File: src/rtl/fetch_sequencer.sv
// Fetch-stage sequencer: steers PC/IF-ID enables for stalls, branch redirects, and halt.
// Optional performance counters are enabled by defining FETCH_SEQ_PERF_CNT_EN.
module fetch_sequencer #(
    parameter int unsigned FLUSH_CYCLES = 2
) (
    input  logic        Clock,
    input  logic        Reset_n,
    input  logic        HazardStall,
    input  logic        BranchTaken,
    input  logic [31:0] BranchTarget,
    input  logic        Halt,
    input  logic        Resume,
    output logic        PCSel,
    output logic [31:0] BranchPC,
    output logic        PCWrite,
    output logic        IFID_Write,
    output logic        IFID_Flush,
    output logic [1:0]  State,
    output logic [31:0] StallCount,
    output logic [31:0] FlushCount
);

    typedef enum logic [1:0] {
        RUN   = 2'd0,
        STALL = 2'd1,
        FLUSH = 2'd2,
        HALT  = 2'd3
    } state_t;

    localparam logic [2:0] FLUSH_LOAD = 3'(FLUSH_CYCLES);

    state_t     state;
    state_t     state_next;
    logic [2:0] bubbles;
    logic [2:0] bubbles_next;
    logic       redirect;

    always_ff @(posedge Clock or negedge Reset_n) begin
        if (!Reset_n) begin
            state    <= RUN;
            bubbles  <= '0;
            BranchPC <= '0;
        end else begin
            state   <= state_next;
            bubbles <= bubbles_next;
            if (redirect)
                BranchPC <= BranchTarget;
        end
    end

    always_comb begin
        state_next   = state;
        bubbles_next = bubbles;
        redirect     = 1'b0;
        PCSel        = 1'b0;
        PCWrite      = 1'b1;
        IFID_Write   = 1'b1;
        IFID_Flush   = 1'b0;

        case (state)
            RUN, STALL: begin
                if (BranchTaken) begin
                    redirect     = 1'b1;
                    state_next   = FLUSH;
                    bubbles_next = FLUSH_LOAD;
                end else if (Halt) begin
                    state_next = HALT;
                end else if (HazardStall) begin
                    PCWrite    = 1'b0;
                    IFID_Write = 1'b0;
                    state_next = STALL;
                end else begin
                    state_next = RUN;
                end
            end
            FLUSH: begin
                // Only the first bubble cycle loads the redirect target into the PC.
                IFID_Flush = 1'b1;
                if (bubbles == FLUSH_LOAD)
                    PCSel = 1'b1;
                else
                    PCWrite = 1'b0;
                if (BranchTaken) begin
                    redirect     = 1'b1;
                    bubbles_next = FLUSH_LOAD;
                end else if (bubbles <= 3'd1) begin
                    state_next   = RUN;
                    bubbles_next = '0;
                end else begin
                    bubbles_next = bubbles - 3'd1;
                end
            end
            HALT: begin
                PCWrite    = 1'b0;
                IFID_Flush = 1'b1;
                if (Resume)
                    state_next = RUN;
            end
            default: state_next = RUN;
        endcase

        // Reset overrides everything so the front end sees a frozen PC and NOPs.
        if (!Reset_n) begin
            PCWrite    = 1'b0;
            IFID_Write = 1'b0;
            IFID_Flush = 1'b1;
            PCSel      = 1'b0;
            redirect   = 1'b0;
        end
    end

    assign State = state;

`ifdef FETCH_SEQ_PERF_CNT_EN
    logic [31:0] stall_count;
    logic [31:0] flush_count;

    always_ff @(posedge Clock or negedge Reset_n) begin
        if (!Reset_n) begin
            stall_count <= '0;
            flush_count <= '0;
        end else begin
            if (!PCWrite && (stall_count != 32'hFFFF_FFFF))
                stall_count <= stall_count + 32'd1;
            if (redirect && (flush_count != 32'hFFFF_FFFF))
                flush_count <= flush_count + 32'd1;
        end
    end

    assign StallCount = stall_count;
    assign FlushCount = flush_count;
`else
    assign StallCount = '0;
    assign FlushCount = '0;
`endif

endmodule
File: config.mk
export PLATFORM = ihp-sg13g2
export DESIGN_NAME = fetch_sequencer
export DESIGN_NICKNAME = d
export VERILOG_FILES = /design/src/rtl/fetch_sequencer.sv
export SDC_FILE = /design/constraint.sdc
export NUM_CORES = 1
export LEC_CHECK = 0
export ABC_AREA = 0
export BUFFER_PORTS_ARGS = -buffer_cell sg13g2_buf_2
export CELL_PAD_IN_SITES_DETAIL_PLACEMENT = 1
export CELL_PAD_IN_SITES_GLOBAL_PLACEMENT = 1
export CORE_UTILIZATION = 35
export CTS_BUF_LIST = sg13g2_buf_16
export DETAILED_ROUTE_END_ITERATION = 12
export PLACE_DENSITY = 0.95
export REMOVE_ABC_BUFFERS = 1
export SKIP_CTS_REPAIR_TIMING = 1
export SLEW_MARGIN = 20
export SYNTH_ARGS = -nofsm -noshare
export SYNTH_HDL_FRONTEND = slang
export SYNTH_SLANG_ARGS = --single-unit
File: constraint.sdc
create_clock -name Clock -period 1.25 [get_ports Clock]
set_input_delay 0.0625 -clock Clock [delete_from_list [all_inputs] [get_ports Clock]]
set_output_delay 0.0625 -clock Clock [all_outputs]
set_load 0.005 [all_outputs]
==> After elaboration in Yosys (flattened, before gate mapping) <==
Index checks and enable logic that the tools add are counted.
{ "op_classes": {"addsub": 1, "magnitude_cmp": 1, "n_eq_ne": 8, "mux": 26, "n_reduce_logical": 7} }
{ "ops": {"columns": ["cell", "count"], "rows": [
  ["1-bit 2-to-1 mux", 15],
  ["2-bit 2-to-1 mux", 5],
  ["3-bit 2-to-1 mux", 3],
  ["2-bit != test (second input constant)", 4],
  ["2-bit case mux with 3 select lines", 1],
  ["3-bit case mux with 2 select lines", 1],
  ["2-bit equality test (second input constant)", 2],
  ["2-bit OR reduction", 2],
  ["3-bit by 2-bit equality test with 1-bit output (second input constant)", 1],
  ["3-bit by 1-bit <= comparator with 1-bit output (second input constant)", 1],
  ["1-bit case mux with 3 select lines", 1],
  ["3-bit AND reduction", 1],
  ["3-bit OR reduction", 1],
  ["3-bit by 1-bit subtractor with 3-bit output (second input constant)", 1],
  ["2-bit by 1-bit equality test with 1-bit output (second input constant)", 1],
  ["2-bit logical NOT", 1],
  ["2-bit AND reduction", 1],
  ["2-bit nonzero test", 1]
]} }
{ "word_totals": {"regBits": 37, "inputBits": 38, "wordCells": 46} }

==> Longest topological paths before layout <==
{ "depth": {"depth_word": 5, "mapped_depth": 6} }

==> Least setup slack after synthesis <==
OpenSTA, ideal clock, no wires.
{ "synth_timing": {"path_type": "reg-to-reg", "startpoint": "register state[1] (netlist: State[1])", "endpoint": "register BranchPC[0]", "setup_ns": 0.122, "arrival_time_ns": 0.760, "setup_slack_ns": 0.368, "stages_incl_launch_ff": 7, "path_buffers": 3, "synth_period_minus_slack_ns": 0.882, "cell_sequence": "dfrbpq_1 -> buf_8 -> nand2_2 -> and3_1 -> buf_8 -> buf_16 -> mux2_1"} }
{ "synth_via": {"elab_chain_cells": 4} }
{ "synth_rtl": {"columns": ["element", "line_no", "rtl"], "rows": [
  ["start: declaration", "32", "state_t state;"],
  ["start signal: assignment", "44", "state <= state_next;"],
  ["2-bit equality test (tied with other cells)", "60", "case (state)"],
  ["3-bit OR reduction (no line) (*)", null, null],
  ["1-bit 2-to-1 mux (*)", null, null],
  ["1-bit 2-to-1 mux (*)", "103", "if (!Reset_n) begin"],
  ["end signal: assignment", "47", "BranchPC <= BranchTarget;"],
  ["end: declaration", "14", "output logic [31:0] BranchPC,"]
]} }
Mark *: on every way between the ends. The rest lies on a longest branch, timed or not.
A chain may end at the register's enable or synchronous reset.

==> Worst setup path in the final report <==
{ "layout_timing": {"startpoint": "register state[0] (netlist: State[0])", "endpoint": "register BranchPC[21]"} }
Same word-level chain as after synthesis.

==> flow_summary.ini <==
[worst_setup_path]
crit_required_ps = 1290
reg2regPathDepth = 4
reg2reg_from = State[0]
crit_arrival_ps = 1170
start_kind = register
cp-endpoint = BranchPC[21]
cp_max_fo = 8
cp-end-kind = register
critPathKind = reg2reg
reg2reg_to = BranchPC[21]
crit_start = State[0]
reg2reg_slack_ps = 120

[floorplan]
fp-row-count = 25
dieWidth_um = 133
dieArea_sq_um = 17700
num_tap_cells = 0
start_util_pct = 36.5
core_area_sq_um = 9210
die_h_um = 133
ios = 140

[route]
firstDrtPassIters = 4
drc_errors = 0
viasPerCell = 4.55
drt-initial-drc-count = 67
wl_metal3_um = 3650
routed_wl_um = 7880
dr_total_vias = 1207
wl_metal4_um = 8
avgRoutedWirePerCell_um = 29.7
antenna_left = 0
wl_metal2_um = 4220

[grt]
grt_usage_pct = 5.98
grtUsagemetal3_pct = 9.98
antenna_found_initial = 0
metal4_usage_pct = 0
grt_pass1_wl_um = 11100
grt_busiest_layer = Metal2
first_global_vias = 1420
overflow = 0
grt_max_degree = 9
grtUsagemetal2_pct = 14.4

[sta]
finalSetupTns_ps = 0
hold_violations = 0
drv_fanout = 0
worstMarginPinSlew_ps = 237
post-route-period-util_pct = 90.5
maxSlewHeadroom_pct = 90.5
rsz0062_at_grt = false
finalMaxSlewViolations = 0
skew_ps = 4.34
setup_viol = 0
timing.fmax_ghz = 0.884
post-route-min-period_ps = 1130

[cts]
clock-root-buffer = buf_16
cts.sinks = 37
clk_pin_slew_ps = 20
clk_latency_ps = 160
htree_levels = 3
cts_buffer_depth = 2
cts_tree = done
numCtsBuffers = 9

[place]
portBuffers = 75
hpwl_um = 6640
routabilityCongestion = 0.598
placed_cells = 253

[cells_and_area]
n_fill_cell = 611
area_growth_syn_to_layout_pct = 29.8
drive_above_1_share_pct = 32.8
fin_cells = 265
num-nets-final = 302
diodes = 0

[synth]
synthesis.area_sq_um = 3360
ys_types = 21
synth_ff_type = dfrbpq_1
synthCells = 172
synth_seq_area_share_pct = 54.0
ys_seq_elements = 37
ys_warn_count = 1
avgSynthCellArea_sq_um = 19.5

[run_status]
status = completed

[power_and_ir_drop]
p_leak_nw = 311
ir_drop_mv = 7.46
total_power_w = 0.00448
powerDensity_nw_per_um2 = 1030

[flow_run]
drv_cap = 0

[min_path]
holdCritPathClass = in2reg
## placed cells by master (no fill, tap or decap)
cell type and n:
a21oi_1 6, inv_1 7, mux2_1 31, buf_16 9, buf_2 75, mux2_2 2
nor2_1 3, nor4_1 1, buf_1 12, nand3_1 1, tielo 64, nand2b_1 2
and3_1 1, or2_1 3, nand4_1 1, nand2_2 1, a21o_1 2, nor3_1 2
o21ai_1 4, dfrbpq_1 37, a22oi_1 1
## routing by layer
metal   share of wire, %  up-vias
Metal1                 -      658
Metal2                54      547
Metal3                46        2
Metal4              0.10        0
Metal5                 0        -
## synthesized netlist by cell type (2+ instances only)
master | n | area share (%)
a21o_1 | 2 | 0.76
a21oi_1 | 6 | 1.6
buf_1 | 64 | 14
buf_16 | 3 | 4.1
buf_8 | 2 | 1.4
dfrbpq_1 | 37 | 54
inv_1 | 4 | 0.65
mux2_1 | 31 | 17
mux2_2 | 2 | 1.2
nand2b_1 | 2 | 0.54
nor2_1 | 3 | 0.65
nor3_1 | 2 | 0.54
o21ai_1 | 4 | 1.1
or2_1 | 3 | 0.81
## area by class of cell
| class | count | area, sq um | area share [%] |
|---|---|---|---|
| flip-flops and latches | 37 | 1810 | 41.6 |
| clock inverters | 3 | 16.3 | 0.375 |
| tie cells | 64 | 464 | 10.7 |
| inverters | 4 | 21.8 | 0.499 |
| clock buffers | 9 | 408 | 9.36 |
| repair buffers | 87 | 767 | 17.6 |
| multi-input cells | 61 | 869 | 19.9 |
## stage by stage
stage / cell area [sq um] / utilization (%) / setup WS (ps) / hold WS (ps)
3_3_place_gp: 3940 / 42.7 / 185 / 242
3_5_place_dp: 3940 / 42.7 / 110 / 232
2_1_floorplan: 3170 / - / -35.1 / 144
5_1_grt: 4360 / 47.3 / 6.83 / 68.9
4_1_cts: 4360 / 47.3 / 100 / 66.3
6_report: 4360 / 47.3 / 118 / 69.0
## power breakdown
part	internal, W	switching, W
clock network	0.00105	0.000388
registers	0.00207	0.000146
logic	0.000474	0.000343
## critical path, stage by stage, from the launching register on
cell and delay [ps]:
dfrbpq_1 240, nand2_2 70, and3_1 230, buf_1 260
mux2_1 220
## flip-flops by register name (all words and copies together), names as in the netlist
register,flops
BranchPC,32
State,2
bubbles,3
## worst min path at each step
| stage | start | cells after the start | slack, ps | to |
|---|---|---|---|---|
| 6_report | Resume | 2 | 70 | State[0] |
| 2_1_floorplan | Resume | 1 | 140 | State[0] |
| 3_3_place_gp | Resume | 2 | 240 | State[0] |
| 5_1_grt | Resume | 2 | 70 | State[0] |
| 3_5_place_dp | Resume | 2 | 230 | State[0] |
| 4_1_cts | Resume | 2 | 70 | State[0] |
## kinds of logic (layout without fill, tap and decap cells)
family / count (synthesis) / count (layout) / synth area share, %
mux: 33 / 33 / 17.9
compound gates: 13 / 13 / 3.78
buf+inv: 73 / 103 / 19.9
other cells: 1 / 64 / 0.216
simple gates: 15 / 15 / 4.16
flops: 37 / 37 / 54.0
No activity file was read; power rests on OpenSTA's default activity.
